File: config.mk
export PLATFORM = ihp-sg13g2
export DESIGN_NAME = xmem_fifo_bridge_flat
export DESIGN_NICKNAME = d
export VERILOG_FILES = /design/src/rtl/xmem_fifo_bridge_if.sv /design/src/rtl/xmem_fifo_bridge.sv /design/src/flat_wrapper.sv
export SDC_FILE = /design/constraint.sdc
export NUM_CORES = 1
export LEC_CHECK = 0
export BUFFER_PORTS_ARGS = -buffer_cell sg13g2_buf_2
export CORE_UTILIZATION = 35
export CTS_CLUSTER_SIZE = 5
export DETAILED_ROUTE_END_ITERATION = 7
export PLACE_DENSITY = 0.63
export SLEW_MARGIN = 10
export SYNTH_ARGS = -nofsm -noshare
export SYNTH_HDL_FRONTEND = slang
export SYNTH_SLANG_ARGS = --single-unit
File: constraint.sdc
create_clock -name clk -period 1.8 [get_ports clk]
set_clock_uncertainty 0.15 [all_clocks]
set_input_delay 0.18 -clock clk [delete_from_list [all_inputs] [get_ports clk]]
set_output_delay 0.18 -clock clk [all_outputs]
set_load 0.01 [all_outputs]
File: src/rtl/xmem_fifo_bridge_if.sv
// ============================================================================
// Module      : xmem_fifo_bridge_if
// Description : AVR external-memory window plus backend byte-stream signals.
// Revision    : 1.0
// ============================================================================
`timescale 1ns/1ps
`default_nettype none

interface xmem_fifo_bridge_if;
  logic [15:0] sram_a;
  logic [7:0]  sram_d_out;
  logic [7:0]  sram_d_in;
  logic        sram_cs;
  logic        sram_oe;
  logic        sram_we;
  logic        sram_wait;
  logic [7:0]  rx_data;
  logic        rx_strobe;
  logic [7:0]  tx_data;
  logic        tx_valid;
  logic        tx_ready;

  // CPU and backend side
  modport master (
    output sram_a, sram_d_out, sram_cs, sram_oe, sram_we,
    output rx_data, rx_strobe, tx_ready,
    input  sram_d_in, sram_wait, tx_data, tx_valid
  );

  // Bridge side
  modport slave (
    input  sram_a, sram_d_out, sram_cs, sram_oe, sram_we,
    input  rx_data, rx_strobe, tx_ready,
    output sram_d_in, sram_wait, tx_data, tx_valid
  );
endinterface

`default_nettype wire

File: src/rtl/xmem_fifo_bridge.sv
// ============================================================================
// Module      : xmem_fifo_bridge
// Description : Memory-mapped RX/TX byte FIFOs on the AVR xmem window with
//               wait-state stalling of blocked DATA accesses.
// Revision    : 1.0
// ============================================================================
`timescale 1ns/1ps
`default_nettype none

module xmem_fifo_bridge #(
  parameter int FIFO_DEPTH   = 16,
  parameter int WAIT_TIMEOUT = 255
) (
  input  logic               clk,
  input  logic               rst,
  xmem_fifo_bridge_if.slave  bus
);

  localparam int              c_AW   = $clog2(FIFO_DEPTH);
  localparam int              c_CW   = c_AW + 1;
  localparam logic [c_CW-1:0] c_FULL = c_CW'(FIFO_DEPTH);
  localparam logic [15:0]     c_TMO  = 16'(WAIT_TIMEOUT);

  localparam logic [1:0] c_IDLE     = 2'd0;
  localparam logic [1:0] c_RD_BLOCK = 2'd1;
  localparam logic [1:0] c_WR_BLOCK = 2'd2;
  localparam logic [1:0] c_DONE     = 2'd3;

  logic [1:0]      r_state;
  logic [1:0]      w_next;
  logic [15:0]     r_tmo;
  logic [7:0]      r_d_in;

  logic [7:0]      r_rx_mem [FIFO_DEPTH];
  logic [c_AW-1:0] r_rx_rd;
  logic [c_AW-1:0] r_rx_wr;
  logic [c_CW-1:0] r_rx_cnt;
  logic [7:0]      r_tx_mem [FIFO_DEPTH];
  logic [c_AW-1:0] r_tx_rd;
  logic [c_AW-1:0] r_tx_wr;
  logic [c_CW-1:0] r_tx_cnt;

  logic            r_rx_overflow;
  logic            r_rx_underrun;
  logic            r_tx_drop;

  logic            w_rd_acc;
  logic            w_wr_acc;
  logic [2:0]      w_off;
  logic            w_is_data;
  logic            w_tmo_hit;
  logic            w_rx_empty;
  logic            w_rx_full;
  logic            w_tx_empty;
  logic            w_tx_full;
  logic            w_tx_space;

  logic            w_wait;
  logic            w_cap_en;
  logic            w_cap_zero;
  logic            w_rx_pop;
  logic            w_cpu_push;
  logic            w_reg_wr;
  logic            w_und_set;
  logic            w_drop_set;

  logic            w_sts_wr;
  logic            w_rx_flush;
  logic            w_tx_flush;
  logic            w_rx_pop_ok;
  logic            w_rx_push_ok;
  logic            w_rx_ovf_set;
  logic            w_tx_pop_ok;
  logic            w_tx_push_ok;
  logic [7:0]      w_status;
  logic [7:0]      w_rd_val;
  logic            w_unused_addr;

  assign w_rd_acc      = bus.sram_cs & bus.sram_oe;
  assign w_wr_acc      = bus.sram_cs & bus.sram_we;
  assign w_off         = bus.sram_a[2:0];
  assign w_is_data     = (w_off == 3'd0);
  assign w_tmo_hit     = (r_tmo == c_TMO);
  assign w_unused_addr = ^bus.sram_a[15:3];

  assign w_rx_empty = (r_rx_cnt == '0);
  assign w_rx_full  = (r_rx_cnt == c_FULL);
  assign w_tx_empty = (r_tx_cnt == '0);
  assign w_tx_full  = (r_tx_cnt == c_FULL);

  assign w_sts_wr   = w_reg_wr & (w_off == 3'd1);
  assign w_rx_flush = w_reg_wr & (w_off == 3'd4) & bus.sram_d_out[0];
  assign w_tx_flush = w_reg_wr & (w_off == 3'd4) & bus.sram_d_out[1];

  // A pop frees a slot in the same cycle, so a push into a full FIFO still lands.
  assign w_rx_pop_ok  = w_rx_pop & ~w_rx_empty & ~w_rx_flush;
  assign w_rx_push_ok = bus.rx_strobe & ~w_rx_flush & (~w_rx_full | w_rx_pop_ok);
  assign w_rx_ovf_set = bus.rx_strobe & ~w_rx_flush & w_rx_full & ~w_rx_pop_ok;

  assign w_tx_pop_ok  = bus.tx_ready & ~w_tx_empty & ~w_tx_flush;
  assign w_tx_space   = ~w_tx_full | w_tx_pop_ok;
  assign w_tx_push_ok = w_cpu_push & ~w_tx_flush & w_tx_space;

  assign w_status = {2'b00, r_tx_drop, w_tx_empty, r_rx_underrun,
                     r_rx_overflow, w_tx_full, ~w_rx_empty};

  always_comb begin
    w_rd_val = 8'h00;
    case (w_off)
      3'd0:    w_rd_val = r_rx_mem[r_rx_rd];
      3'd1:    w_rd_val = w_status;
      3'd2:    w_rd_val = 8'(r_rx_cnt);
      3'd3:    w_rd_val = 8'(r_tx_cnt);
      default: w_rd_val = 8'h00;
    endcase
  end

  // --------------------------------------------------------------------------
  // Access FSM
  // --------------------------------------------------------------------------
  always_ff @(posedge clk or posedge rst) begin
    if (rst) begin
      r_state <= c_IDLE;
    end else begin
      r_state <= w_next;
    end
  end

  always_comb begin
    w_next = r_state;
    case (r_state)
      c_IDLE: begin
        if (w_rd_acc) begin
          w_next = (!w_is_data || !w_rx_empty) ? c_DONE : c_RD_BLOCK;
        end else if (w_wr_acc && w_is_data && w_tx_full) begin
          w_next = c_WR_BLOCK;
        end
      end
      c_RD_BLOCK: begin
        if (!w_rd_acc) begin
          w_next = c_IDLE;
        end else if (!w_rx_empty || w_tmo_hit) begin
          w_next = c_DONE;
        end
      end
      c_WR_BLOCK: begin
        if (!w_wr_acc || w_tx_space || w_tmo_hit) begin
          w_next = c_IDLE;
        end
      end
      default: w_next = c_IDLE;
    endcase
  end

  always_comb begin
    w_wait     = 1'b0;
    w_cap_en   = 1'b0;
    w_cap_zero = 1'b0;
    w_rx_pop   = 1'b0;
    w_cpu_push = 1'b0;
    w_reg_wr   = 1'b0;
    w_und_set  = 1'b0;
    w_drop_set = 1'b0;
    case (r_state)
      c_IDLE: begin
        if (w_rd_acc) begin
          w_wait = 1'b1;
          if (!w_is_data || !w_rx_empty) begin
            w_cap_en = 1'b1;
            w_rx_pop = w_is_data;
          end
        end else if (w_wr_acc) begin
          if (!w_is_data) begin
            w_reg_wr = 1'b1;
          end else if (w_tx_full) begin
            w_wait = 1'b1;
          end else begin
            w_cpu_push = 1'b1;
          end
        end
      end
      c_RD_BLOCK: begin
        w_wait = 1'b1;
        if (w_rd_acc) begin
          if (!w_rx_empty) begin
            w_cap_en = 1'b1;
            w_rx_pop = 1'b1;
          end else if (w_tmo_hit) begin
            w_cap_en   = 1'b1;
            w_cap_zero = 1'b1;
            w_und_set  = 1'b1;
          end
        end
      end
      c_WR_BLOCK: begin
        w_wait = 1'b1;
        if (w_wr_acc) begin
          if (w_tx_space) begin
            w_cpu_push = 1'b1;
          end else if (w_tmo_hit) begin
            w_drop_set = 1'b1;
          end
        end
      end
      default: ;
    endcase
  end

  // Counts stall cycles; the first blocked cycle sees 1.
  always_ff @(posedge clk or posedge rst) begin
    if (rst) begin
      r_tmo <= 16'd0;
    end else if (r_state == c_IDLE || r_state == c_DONE) begin
      r_tmo <= 16'd1;
    end else begin
      r_tmo <= r_tmo + 16'd1;
    end
  end

  always_ff @(posedge clk or posedge rst) begin
    if (rst) begin
      r_d_in <= 8'h00;
    end else if (w_cap_en) begin
      r_d_in <= w_cap_zero ? 8'h00 : w_rd_val;
    end
  end

  // Sticky flags: a same-cycle set beats a write-one-to-clear.
  always_ff @(posedge clk or posedge rst) begin
    if (rst) begin
      r_rx_overflow <= 1'b0;
      r_rx_underrun <= 1'b0;
      r_tx_drop     <= 1'b0;
    end else begin
      r_rx_overflow <= (r_rx_overflow & ~(w_sts_wr & bus.sram_d_out[2])) | w_rx_ovf_set;
      r_rx_underrun <= (r_rx_underrun & ~(w_sts_wr & bus.sram_d_out[3])) | w_und_set;
      r_tx_drop     <= (r_tx_drop     & ~(w_sts_wr & bus.sram_d_out[5])) | w_drop_set;
    end
  end

  // --------------------------------------------------------------------------
  // RX FIFO
  // --------------------------------------------------------------------------
  always_ff @(posedge clk) begin
    if (w_rx_push_ok) begin
      r_rx_mem[r_rx_wr] <= bus.rx_data;
    end
  end

  always_ff @(posedge clk or posedge rst) begin
    if (rst) begin
      r_rx_rd  <= '0;
      r_rx_wr  <= '0;
      r_rx_cnt <= '0;
    end else if (w_rx_flush) begin
      r_rx_rd  <= '0;
      r_rx_wr  <= '0;
      r_rx_cnt <= '0;
    end else begin
      if (w_rx_push_ok) begin
        r_rx_wr <= r_rx_wr + c_AW'(1);
      end
      if (w_rx_pop_ok) begin
        r_rx_rd <= r_rx_rd + c_AW'(1);
      end
      case ({w_rx_push_ok, w_rx_pop_ok})
        2'b10:   r_rx_cnt <= r_rx_cnt + c_CW'(1);
        2'b01:   r_rx_cnt <= r_rx_cnt - c_CW'(1);
        default: ;
      endcase
    end
  end

  // --------------------------------------------------------------------------
  // TX FIFO
  // --------------------------------------------------------------------------
  always_ff @(posedge clk) begin
    if (w_tx_push_ok) begin
      r_tx_mem[r_tx_wr] <= bus.sram_d_out;
    end
  end

  always_ff @(posedge clk or posedge rst) begin
    if (rst) begin
      r_tx_rd  <= '0;
      r_tx_wr  <= '0;
      r_tx_cnt <= '0;
    end else if (w_tx_flush) begin
      r_tx_rd  <= '0;
      r_tx_wr  <= '0;
      r_tx_cnt <= '0;
    end else begin
      if (w_tx_push_ok) begin
        r_tx_wr <= r_tx_wr + c_AW'(1);
      end
      if (w_tx_pop_ok) begin
        r_tx_rd <= r_tx_rd + c_AW'(1);
      end
      case ({w_tx_push_ok, w_tx_pop_ok})
        2'b10:   r_tx_cnt <= r_tx_cnt + c_CW'(1);
        2'b01:   r_tx_cnt <= r_tx_cnt - c_CW'(1);
        default: ;
      endcase
    end
  end

  // Wait is forced low during reset so a held strobe cannot stall the CPU.
  assign bus.sram_wait = w_wait & ~rst;
  assign bus.sram_d_in = r_d_in;
  assign bus.tx_valid  = ~w_tx_empty;
  assign bus.tx_data   = w_tx_empty ? 8'h00 : r_tx_mem[r_tx_rd];

endmodule

`default_nettype wire
File: src/flat_wrapper.sv
// flat-port wrapper written by rule: the top's interface ports become plain ports
module xmem_fifo_bridge_flat 
#(
  parameter int FIFO_DEPTH   = 16,
  parameter int WAIT_TIMEOUT = 255
)
  (clk, rst, bus_sram_a, bus_sram_d_out, bus_sram_cs, bus_sram_oe, bus_sram_we, bus_rx_data, bus_rx_strobe, bus_tx_ready, bus_sram_d_in, bus_sram_wait, bus_tx_data, bus_tx_valid);
  xmem_fifo_bridge_if bus_i ();
  input  logic clk;
  input  logic rst;
  input wire logic [$bits(bus_i.sram_a)-1:0] bus_sram_a;
  input wire logic [$bits(bus_i.sram_d_out)-1:0] bus_sram_d_out;
  input wire logic [$bits(bus_i.sram_cs)-1:0] bus_sram_cs;
  input wire logic [$bits(bus_i.sram_oe)-1:0] bus_sram_oe;
  input wire logic [$bits(bus_i.sram_we)-1:0] bus_sram_we;
  input wire logic [$bits(bus_i.rx_data)-1:0] bus_rx_data;
  input wire logic [$bits(bus_i.rx_strobe)-1:0] bus_rx_strobe;
  input wire logic [$bits(bus_i.tx_ready)-1:0] bus_tx_ready;
  output wire logic [$bits(bus_i.sram_d_in)-1:0] bus_sram_d_in;
  output wire logic [$bits(bus_i.sram_wait)-1:0] bus_sram_wait;
  output wire logic [$bits(bus_i.tx_data)-1:0] bus_tx_data;
  output wire logic [$bits(bus_i.tx_valid)-1:0] bus_tx_valid;
  assign bus_i.sram_a = bus_sram_a;
  assign bus_i.sram_d_out = bus_sram_d_out;
  assign bus_i.sram_cs = bus_sram_cs;
  assign bus_i.sram_oe = bus_sram_oe;
  assign bus_i.sram_we = bus_sram_we;
  assign bus_i.rx_data = bus_rx_data;
  assign bus_i.rx_strobe = bus_rx_strobe;
  assign bus_i.tx_ready = bus_tx_ready;
  assign bus_sram_d_in = bus_i.sram_d_in;
  assign bus_sram_wait = bus_i.sram_wait;
  assign bus_tx_data = bus_i.tx_data;
  assign bus_tx_valid = bus_i.tx_valid;
  xmem_fifo_bridge #(.FIFO_DEPTH(FIFO_DEPTH), .WAIT_TIMEOUT(WAIT_TIMEOUT)) u_core (.clk(clk), .rst(rst), .bus(bus_i));
endmodule
==> flow_summary_export.csv, run 1 <==
group,metric,value,unit
outcome,status,"finished, violations left",
placed_design,numPortBuffers,43,
grt,grt_max_degree,17,
setup_path,crit_required,1.47,ns
drt,drc,0,
synth,synth_seq_cells,311,
setup_path,end_kind,"primary output",
drt,drt_iter0_drc,296,
clocking,cts-htree-levels,4,
synth,synthesis.area,0.02786,sq mm
setup_path,critPathKind,"register to primary output",
timing,tightest_slew,0.3056,ns
placed_design,hpwl,34270,um
floorplan,rows,74,
clocking,cts_made_buffers,80,
drt,metal4_length,619,um
grt,grt-ovfl-total,0,
synth,synth_seq_area_share,54.68,%
timing,drv_fanout,1,
setup_path,cpMostUsedCell,"mux4_1",
run,maxCapViolCount,0,
synth,avgSynthCellArea,24.79,sq um
setup_path,worst_path_largest_cell_delay,0.27,ns
setup_path,cp_top_family,"multiplexers",
clocking,path_clk_slew,0.02,ns
power,leakagePower,3050,nW
power,p_per_area,836.5,mW/mm^2
outcome,failed_checks,"max-fanout violations",
timing,relSlewSlack,87.81,%
floorplan,io_pins,57,
setup_path,arrival,1.39,ns
placed_design,place_area,0.03032,sq mm
layout,drive_gt1_share,14.64,%
synth,syn-instance-count,1124,
timing,setup_violations,0,
floorplan,initial_core_util,35.35,%
setup_path,startpoint_type,"register",
clocking,clk_path_buf_depth,3,
clocking,worstSkewPairLatency,0.31,ns
synth,synth_flop_cell,"dfrbpq_1",
floorplan,die_h,317.1,um
timing,hold_viol_final,0,
layout,final_cell_mix,"dfrbpq_1, mux2_1, tiehi",
layout,nets,1589,
timing,finalCriticalPeriod,1.722,ns
power,peakVddDrop,8.999,mV
clocking,cts_tree,"done",
synth,yosys.cell_types.count,36,
grt,antenna_found_initial,0,
layout,final_common_cell,"dfrbpq_1",
layout,syn_to_final_growth,24.09,%
setup_path,crit-reg2reg-launch,"u_core.r_state[0]$_DFFE_PP0P_",
synth,synth_top_area_share,54.68,%
drt,routed-via-count,9245,
min_path,worstHoldStart,"bus_sram_we",
floorplan,taps,0,
timing,slew_viol_final,0,
floorplan,dieArea,0.1006,sq mm
setup_path,crit_slowest_cell,"mux4_1",
floorplan,core-area,0.07881,sq mm
grt,track_usage,6.236,%
drt,vias_per_cell,5.961,
floorplan,die_w,317.1,um
layout,postLayoutCoreUtil,43.87,%
grt,grt_pass1_wl,73570,um
drt,wl_metal3,20620,um
setup_path,critPathBufInv,2,
placed_design,gp_congestion,0.4535,
setup_path,critPathLaunch,"u_core.r_tx_rd[0]$_DFFE_PP0P_",
synth,ys_warn_count,1,
drt,wl_metal2,26320,um
drt,drtAntennaViolNets,0,
timing,rsz0062_at_grt,"yes",
drt,wirelength,47560,um
setup_path,worstPathCellList,"buf_4 -> mux4_1 -> mux4_1 -> nor2b_1 -> buf_2",
drt,wl_per_cell,30.66,um
grt,grt_pass1_vias,10140,
timing,max_freq,580.7,MHz
synth,synth_area_leaders,"dfrbpq_1, mux2_1, mux4_1",
setup_path,crit_path_max_fanout,7,
layout,diodes,0,
min_path,hp-class,"primary input to register",
timing,fin_crit_sh,95.66,%
layout,n_fill_cell,4406,
clocking,clk_root_buffer_cell,"buf_16",
synth,synth_top_area_cell,"dfrbpq_1",
clocking,clock_sinks,311,
layout,stdcell_area,0.03458,sq mm
drt,drt_first_pass_iters,4,
metal layers:
layer | track usage [%] | up-vias | part of all wire (%)
Metal1 | - | 4953 | -
Metal2 | 15.52 | 4206 | 55
Metal3 | 9.906 | 86 | 43
Metal4 | 0.05904 | 0 | 1.3
Metal5 | 0 | - | 0
registers in the layout (all words and copies together) (netlist names):
signal                count
u_core.r_tx_rd            4
u_core.r_rx_rd            4
u_core.r_state            2
u_core.bus.sram_d_in      8
u_core.r_rx_overflow      1
u_core.r_rx_mem         128
u_core.r_rx_cnt           5
u_core.r_tx_mem         128
u_core.r_tmo             16
u_core.r_tx_drop          1
u_core.r_tx_cnt           5
u_core.r_rx_wr            4
u_core.r_tx_wr            4
u_core.r_rx_underrun      1
synth_stat cells (19+ instances only):
cell type,number
nor3_1,21
nor2_1,56
xor2_1,22
buf_1,76
dfrbpq_1,311
buf_8,26
nand2_1,39
nand3_1,21
mux4_1,75
a21oi_1,20
mux2_1,268
nor2b_1,19
final timing paths:
check	endpoint	slack (ns)	cells after the start
min in group asynchronous	u_core.r_tmo[11]$_DFF_PP0_	0.39	3
max	bus_tx_data[2]	0.08	5
max in group asynchronous	u_core.bus.sram_d_in[6]$_DFFE_PP0P_	0.63	5
min	u_core.r_tx_drop$_DFF_PP0_	0.09	5
min reg2reg	u_core.r_tx_drop$_DFF_PP0_	0.14	2
max reg2reg	u_core.r_tx_mem[1][3]$_DFFE_PP_	0.11	8
stage by stage:
stage	worst slack (ns)	instances	hold WS, ns	total power, mW	setup TNS [ns]
after floorplan	0.09990	1379	0.1128	18.22	0
after global placement	-0.02008	1443	0.1395	19.62	-0.5175
after detailed placement	-0.02115	1443	0.1372	19.76	-0.5645
after CTS	-0.001354	1546	0.009948	29.10	-0.001354
after global routing	-0.02165	1551	0.08486	29.98	-0.04344
final	0.07803	1551	0.09477	28.92	0
cells by family (layout without fill, tap and decap cells):
logic type / count (synthesis) / after routing / synth area share (%)
multiplexers: 343 / 343 / 27.71
flip-flops: 311 / 311 / 54.68
AND/OR/NAND/NOR: 236 / 236 / 8.186
buffers and inverters: 144 / 316 / 5.659
AO/OA/AOI/OAI: 56 / 56 / 2.018
XOR/XNOR: 33 / 33 / 1.719
other: 1 / 256 / 0.02605
worst reg2reg max path: cells and delay by family (launching register included):
family          cells  stage delay, ns
flops               1            0.19
simple gates        4            0.66
mux                 1            0.18
compound gates      1            0.08
buf+inv             2            0.31
layout make-up:
cell class / instances / area [sq um] / area share [%]
flip-flops and latches: 311 / 15250 / 44.10
multi-input cells: 668 / 11080 / 32.04
clock buffers: 82 / 3698 / 10.69
repair buffers: 216 / 2596 / 7.509
tie cells: 256 / 1858 / 5.374
inverters: 17 / 92.53 / 0.2676
clock inverters: 1 / 5.443 / 0.01574
power by group:
group / total [mW] / internal [mW] / switching (mW)
sequential: 13.7 / 12.6 / 1.07
combinational: 6.11 / 3.95 / 2.16
clock: 9.11 / 6.55 / 2.55
what timing repair did:
item	CTS	global route
setup endpoints to repair	10	193
pin swaps	2	10
hold buffers	19	0
setup buffers	1	5
resized for setup	24	13
endpoints found under the hold margin	48	0
Note: power is estimated with default switching activity, not from simulation.
==> run 2, diff against run 1 <==
--- a/config.mk
+++ b/config.mk
@@ -10,6 +10,7 @@
 export CTS_CLUSTER_SIZE = 5
 export DETAILED_ROUTE_END_ITERATION = 7
 export PLACE_DENSITY = 0.63
+export SETUP_SLACK_MARGIN = 0.3
 export SLEW_MARGIN = 10
 export SYNTH_ARGS = -nofsm -noshare
 export SYNTH_HDL_FRONTEND = slang
==> run 2 against run 1 <==
  * The flow still finishes with violations (max-fanout violations)
  * Clock power hardly changed
  * Die area stayed put
  * Fmax is 4.0% lower
  * Power is 1.7% higher
  * Via count is 3.4% higher
  * Routed wire length is 3.4% higher
  * Count of clock-buffer cells in the layout stayed put
  * Final area is 3.6% higher
  * Critical endpoint is now u_core.r_tx_mem[7][1]$_DFFE_PP_
==> flow_summary_export.csv, run 2 (synthesis results as in run 1) <==
group,metric,value,unit
outcome,status,"finished, violations left",
outcome,failed_checks,"max-fanout violations",
timing,tightest_slew,0.2870,ns
timing,setup_violations,0,
setup_path,crit-reg2reg-launch,"u_core.r_state[0]$_DFFE_PP0P_",
grt,grt-ovfl-total,0,
grt,grt_pass1_wl,73980,um
floorplan,dieArea,0.1006,sq mm
drt,metal4_length,528,um
drt,drt_iter0_drc,324,
clocking,path_clk_slew,0.02,ns
timing,fin_setup_tns,0,ns
layout,final_common_cell,"dfrbpq_1",
drt,drtAntennaViolNets,0,
min_path,hp-class,"primary input to register",
drt,drc,0,
clocking,cts_made_buffers,80,
timing,hold_viol_final,0,
setup_path,crit_path_max_fanout,5,
clocking,worstSkewPairLatency,0.31,ns
drt,wl_metal3,20500,um
placed_design,gp_congestion,0.4547,
clocking,cts_tree,"done",
grt,grt_max_degree,17,
timing,fin_crit_sh,99.69,%
floorplan,rows,74,
clocking,clock_sinks,311,
placed_design,place_area,0.03037,sq mm
layout,drive_gt1_share,19.88,%
clocking,cts-htree-levels,4,
grt,track_usage,6.290,%
setup_path,crit_required,1.83,ns
floorplan,die_w,317.1,um
setup_path,r2r_cells,11,
clocking,clk_root_buffer_cell,"buf_16",
layout,diodes,0,
setup_path,critPathCapture,"u_core.r_tx_mem[7][1]$_DFFE_PP_",
layout,instances_no_fill,1610,
layout,n_fill_cell,4322,
setup_path,rrSetupSlack,0.006,ns
drt,vias_per_cell,5.935,
floorplan,io_pins,57,
timing,whs,0.06348,ns
timing,finalCriticalPeriod,1.794,ns
floorplan,taps,0,
floorplan,core-area,0.07881,sq mm
setup_path,reg2reg_to,"u_core.r_tx_mem[7][1]$_DFFE_PP_",
run,maxCapViolCount,0,
setup_path,arrival,1.83,ns
setup_path,end_kind,"register",
timing,max_freq,557.3,MHz
clocking,clk_path_buf_depth,3,
drt,wirelength,49180,um
layout,nets,1648,
setup_path,critPathLaunch,"u_core.r_state[0]$_DFFE_PP0P_",
drt,wl_per_cell,30.55,um
power,power.total,29.41,mW
power,peakVddDrop,12.72,mV
placed_design,numPortBuffers,43,
drt,drt_first_pass_iters,4,
timing,slew_viol_final,0,
layout,postLayoutCoreUtil,45.45,%
timing,setup_ws,0.005655,ns
grt,grt_pass1_vias,10240,
setup_path,startpoint_type,"register",
grt,antenna_found_initial,0,
placed_design,hpwl,33680,um
layout,largestRegisters,"u_core.r_rx_mem x128, u_core.r_tx_mem x128, u_core.r_tmo x16",
floorplan,initial_core_util,35.35,%
layout,syn_to_final_growth,28.56,%
floorplan,die_h,317.1,um
layout,final_cell_mix,"dfrbpq_1, mux2_1, tiehi",
power,leakagePower,2998,nW
drt,wl_metal2,28150,um
setup_path,critPathKind,"register to register",
drt,routed-via-count,9555,
layout,stdcell_area,0.03582,sq mm
timing,rsz0062_at_grt,"yes",
placed_design,place_inst,1444,
placed_design,dp_slack,-0.01183,ns
min_path,worstHoldStart,"bus_tx_ready",
timing,relSlewSlack,88.55,%
timing,drv_fanout,1,
power,p_per_area,821.1,mW/mm^2
-- run 2: repair_timing --
item | in CTS | in global routing
setup buffers | 25 | 41
hold buffers | 17 | 0
pin swaps | 16 | 28
endpoints found under the setup margin | 283 | 302
gates resized for setup | 73 | 78
endpoints found under the hold margin | 44 | 0
-- run 2: critical path, cell delays in order (launching register included) --
cell and delay (ns):
dfrbpq_1 0.17, nand3b_1 0.19, buf_1 0.12, nor2_2 0.07
a21oi_2 0.05, or3_2 0.22, buf_2 0.10, buf_8 0.08
nor3_2 0.14, buf_2 0.13, buf_8 0.08, mux2_1 0.15
-- run 2: layout make-up --
| class | count | area, sq um | area share (%) |
|---|---|---|---|
| repair buffers | 275 | 3574 | 9.979 |
| tie cells | 256 | 1858 | 5.187 |
| clock inverters | 1 | 5.443 | 0.01520 |
| inverters | 17 | 112.5 | 0.3141 |
| multi-input cells | 668 | 11310 | 31.56 |
| flip-flops and latches | 311 | 15260 | 42.62 |
| clock buffers | 82 | 3698 | 10.32 |
-- run 2: how the worst min path moves through the flow --
stage                                           endpoint  slack [ns]  cells after the start
after floorplan               u_core.r_tx_drop$_DFF_PP0_        0.11                      2
after global placement        u_core.r_tx_drop$_DFF_PP0_        0.13                      2
after detailed placement      u_core.r_tx_drop$_DFF_PP0_        0.14                      2
after CTS                 u_core.r_tx_cnt[4]$_DFFE_PP0P_       0.003                      4
after global routing      u_core.r_tx_cnt[4]$_DFFE_PP0P_        0.03                      4
final                     u_core.r_tx_cnt[4]$_DFFE_PP0P_        0.06                      4
-- run 2: where the power goes --
part | total [mW] | internal, mW | switching [mW]
combinational | 6.61 | 4.25 | 2.36
clock | 9.12 | 6.55 | 2.57
sequential | 13.7 | 12.6 | 1.04
-- run 2: layer usage --
layer	global-route usage, %	part of all wire (%)
Metal2	16.07	57
Metal3	9.697	42
Metal5	0	0
Metal4	0.02530	1.1
==> run 3, diff against run 2 <==
--- a/config.mk
+++ b/config.mk
@@ -6,10 +6,12 @@
 export NUM_CORES = 1
 export LEC_CHECK = 0
 export BUFFER_PORTS_ARGS = -buffer_cell sg13g2_buf_2
+export CELL_PAD_IN_SITES_DETAIL_PLACEMENT = 2
+export CELL_PAD_IN_SITES_GLOBAL_PLACEMENT = 2
 export CORE_UTILIZATION = 35
 export CTS_CLUSTER_SIZE = 5
 export DETAILED_ROUTE_END_ITERATION = 7
-export PLACE_DENSITY = 0.63
+export PLACE_DENSITY = 0.76
 export SETUP_SLACK_MARGIN = 0.3
 export SLEW_MARGIN = 10
 export SYNTH_ARGS = -nofsm -noshare
==> run 3 against run 2 <==
  * The flow still finishes with violations (max-fanout violations)
  * Routed wire length up 22%
  * Power up 1.3%
  * Via count up 5.6%
  * Final area up 1.3%
  * Non-clock buffer count up 28
  * Register-to-register slack about the same
  * Largest cell class unchanged
  * Largest power group unchanged
==> flow_summary_export.csv, run 3 (synthesis results as in run 1) <==
group,metric,value,unit
outcome,status,"finished, violations left",
outcome,failed_checks,"max-fanout violations",
power,p_per_area,821.2,mW/mm^2
placed_design,numPortBuffers,43,
floorplan,rows,74,
drt,routed-via-count,10090,
layout,final_cell_mix,"dfrbpq_1, mux2_1, tiehi",
clocking,cts_tree,"done",
placed_design,gp_congestion,0.4505,
setup_path,critPathKind,"register to register",
floorplan,die_h,317.1,um
timing,fin_crit_sh,99.01,%
min_path,worstHoldStart,"bus_sram_d_out[5]",
clocking,clk_path_buf_depth,3,
setup_path,crit_required,1.84,ns
setup_path,r2r_cells,11,
clocking,worstSkewPairLatency,0.31,ns
min_path,whs_endpoint,"u_core.r_tx_mem[0][5]$_DFFE_PP_",
placed_design,hpwl,38830,um
layout,postLayoutCoreUtil,46.02,%
layout,largestRegisters,"u_core.r_rx_mem x128, u_core.r_tx_mem x128, u_core.r_tmo x16",
clocking,cts-htree-levels,4,
timing,fin_setup_tns,0,ns
grt,grt_max_degree,17,
layout,final_common_cell,"dfrbpq_1",
floorplan,io_pins,57,
run,maxCapViolCount,0,
setup_path,startpoint_type,"register",
power,swShare,21.18,%
drt,wirelength,59820,um
timing,setup_ws,0.01791,ns
clocking,cts_made_buffers,80,
drt,drc,0,
placed_design,place_area,0.03036,sq mm
floorplan,core-area,0.07881,sq mm
timing,hold_viol_final,0,
clocking,clk_root_buffer_cell,"buf_16",
setup_path,reg2reg_to,"u_core.r_tx_mem[10][1]$_DFFE_PP_",
timing,relSlewSlack,88.35,%
floorplan,taps,0,
grt,grt-ovfl-total,0,
drt,drt_iter0_drc,473,
timing,tightest_slew,0.2921,ns
power,p_int,23.47,mW
drt,vias_per_cell,6.158,
clocking,path_clk_slew,0.02,ns
timing,finalCriticalPeriod,1.782,ns
clocking,clock_sinks,311,
layout,diodes,0,
min_path,whs_path_depth,2,
grt,grt_pass1_vias,11210,
layout,drive_gt1_share,21.79,%
setup_path,crit-reg2reg-launch,"u_core.r_state[0]$_DFFE_PP0P_",
drt,drt_first_pass_iters,4,
grt,grt_pass1_wl,87310,um
timing,setup_violations,0,
min_path,hp-class,"primary input to register",
power,pwr-share-clk,30.9,%
setup_path,end_kind,"register",
floorplan,initial_core_util,35.35,%
timing,max_freq,561.1,MHz
timing,slew_viol_final,0,
drt,drtAntennaViolNets,0,
setup_path,arrival,1.82,ns
timing,rsz0062_at_grt,"yes",
power,p_switching,6.309,mW
power,seq_power_share,46.0,%
power,leakagePower,2956,nW
floorplan,die_w,317.1,um
placed_design,dp_slack,-0.1367,ns
drt,wl_per_cell,36.52,um
power,comb_power_share,23.1,%
layout,syn_to_final_growth,30.17,%
floorplan,dieArea,0.1006,sq mm
timing,drv_fanout,1,
grt,antenna_found_initial,0,
layout,nets,1676,
setup_path,rrSetupSlack,0.02,ns
setup_path,crit_path_max_fanout,8,
power,peakVddDrop,18.60,mV
grt,track_usage,7.499,%
layout,stdcell_area,0.03627,sq mm
run 3: stage by stage:
| stage | power (mW) | hold WS (ns) | instances |
|---|---|---|---|
| 3_5_place_dp | 19.87 | 0.1523 | 1457 |
| 6_report | 29.78 | 0.02339 | 1638 |
| 3_3_place_gp | 19.65 | 0.1346 | 1457 |
| 5_1_grt | 30.82 | 0.006052 | 1638 |
| 4_1_cts | 29.53 | 0.01374 | 1588 |
| 2_1_floorplan | 18.23 | 0.1128 | 1379 |
run 3: how the worst max path moves through the flow:
stage	startpoint	to	cells after the start
final	u_core.r_state[0]$_DFFE_PP0P_	u_core.r_tx_mem[10][1]$_DFFE_PP_	11
after global routing	u_core.r_state[0]$_DFFE_PP0P_	u_core.r_tx_mem[10][5]$_DFFE_PP_	11
after CTS	u_core.r_tx_rd[0]$_DFFE_PP0P_	bus_tx_data[5]	6
after detailed placement	bus_sram_we	u_core.r_tx_mem[10][1]$_DFFE_PP_	8
after global placement	bus_sram_we	u_core.r_tx_mem[10][3]$_DFFE_PP_	8
after floorplan	bus_sram_a[2]	u_core.r_tx_mem[3][1]$_DFFE_PP_	12
run 3: power by group through the flow:
stage | registers [mW] | logic [mW] | clock network (mW)
4_1_cts | 13.7 | 6.61 | 9.23
6_report | 13.7 | 6.89 | 9.20
5_1_grt | 13.9 | 7.38 | 9.56
2_1_floorplan | 13.2 | 5.08 | 0
3_5_place_dp | 13.7 | 6.13 | 0
3_3_place_gp | 13.6 | 6.02 | 0
run 3: layout make-up:
type                    instances  area (sq um)
fillers                      4529         42550
flip-flops and latches        311         15280
multi-input cells             668         11410
repair buffers                303          3910
clock buffers                  82          3698
tie cells                     256          1858
inverters                      17         99.79
clock inverters                 1         5.443
run 3: worst max-delay path, cell delays in order (launching register included):
cell      delay, ns
dfrbpq_2       0.19
buf_1          0.08
nand2b_1       0.11
nor4_2         0.22
and4_1         0.23
or3_1          0.11
buf_8          0.11
buf_1          0.10
buf_8          0.08
nor3_2         0.04
buf_8          0.11
mux2_1         0.14
run 3: layer usage:
metal   wire [um]  up-vias  track usage [%]
Metal1          -     5148                -
Metal2      34500     4822            19.61
Metal3      24120      117            11.21
Metal4       1203        0          0.01687
Metal5          0        -                0
run 3: repair_timing:
| action | CTS | global route |
|---|---|---|
| resized for setup | 114 | 92 |
| endpoints found under the hold margin | 45 | 0 |
| gates cloned | 0 | 0 |
| pin swaps | 32 | 48 |
| setup endpoints to repair | 291 | 306 |
| setup buffers | 31 | 50 |
| hold buffers | 17 | 0 |
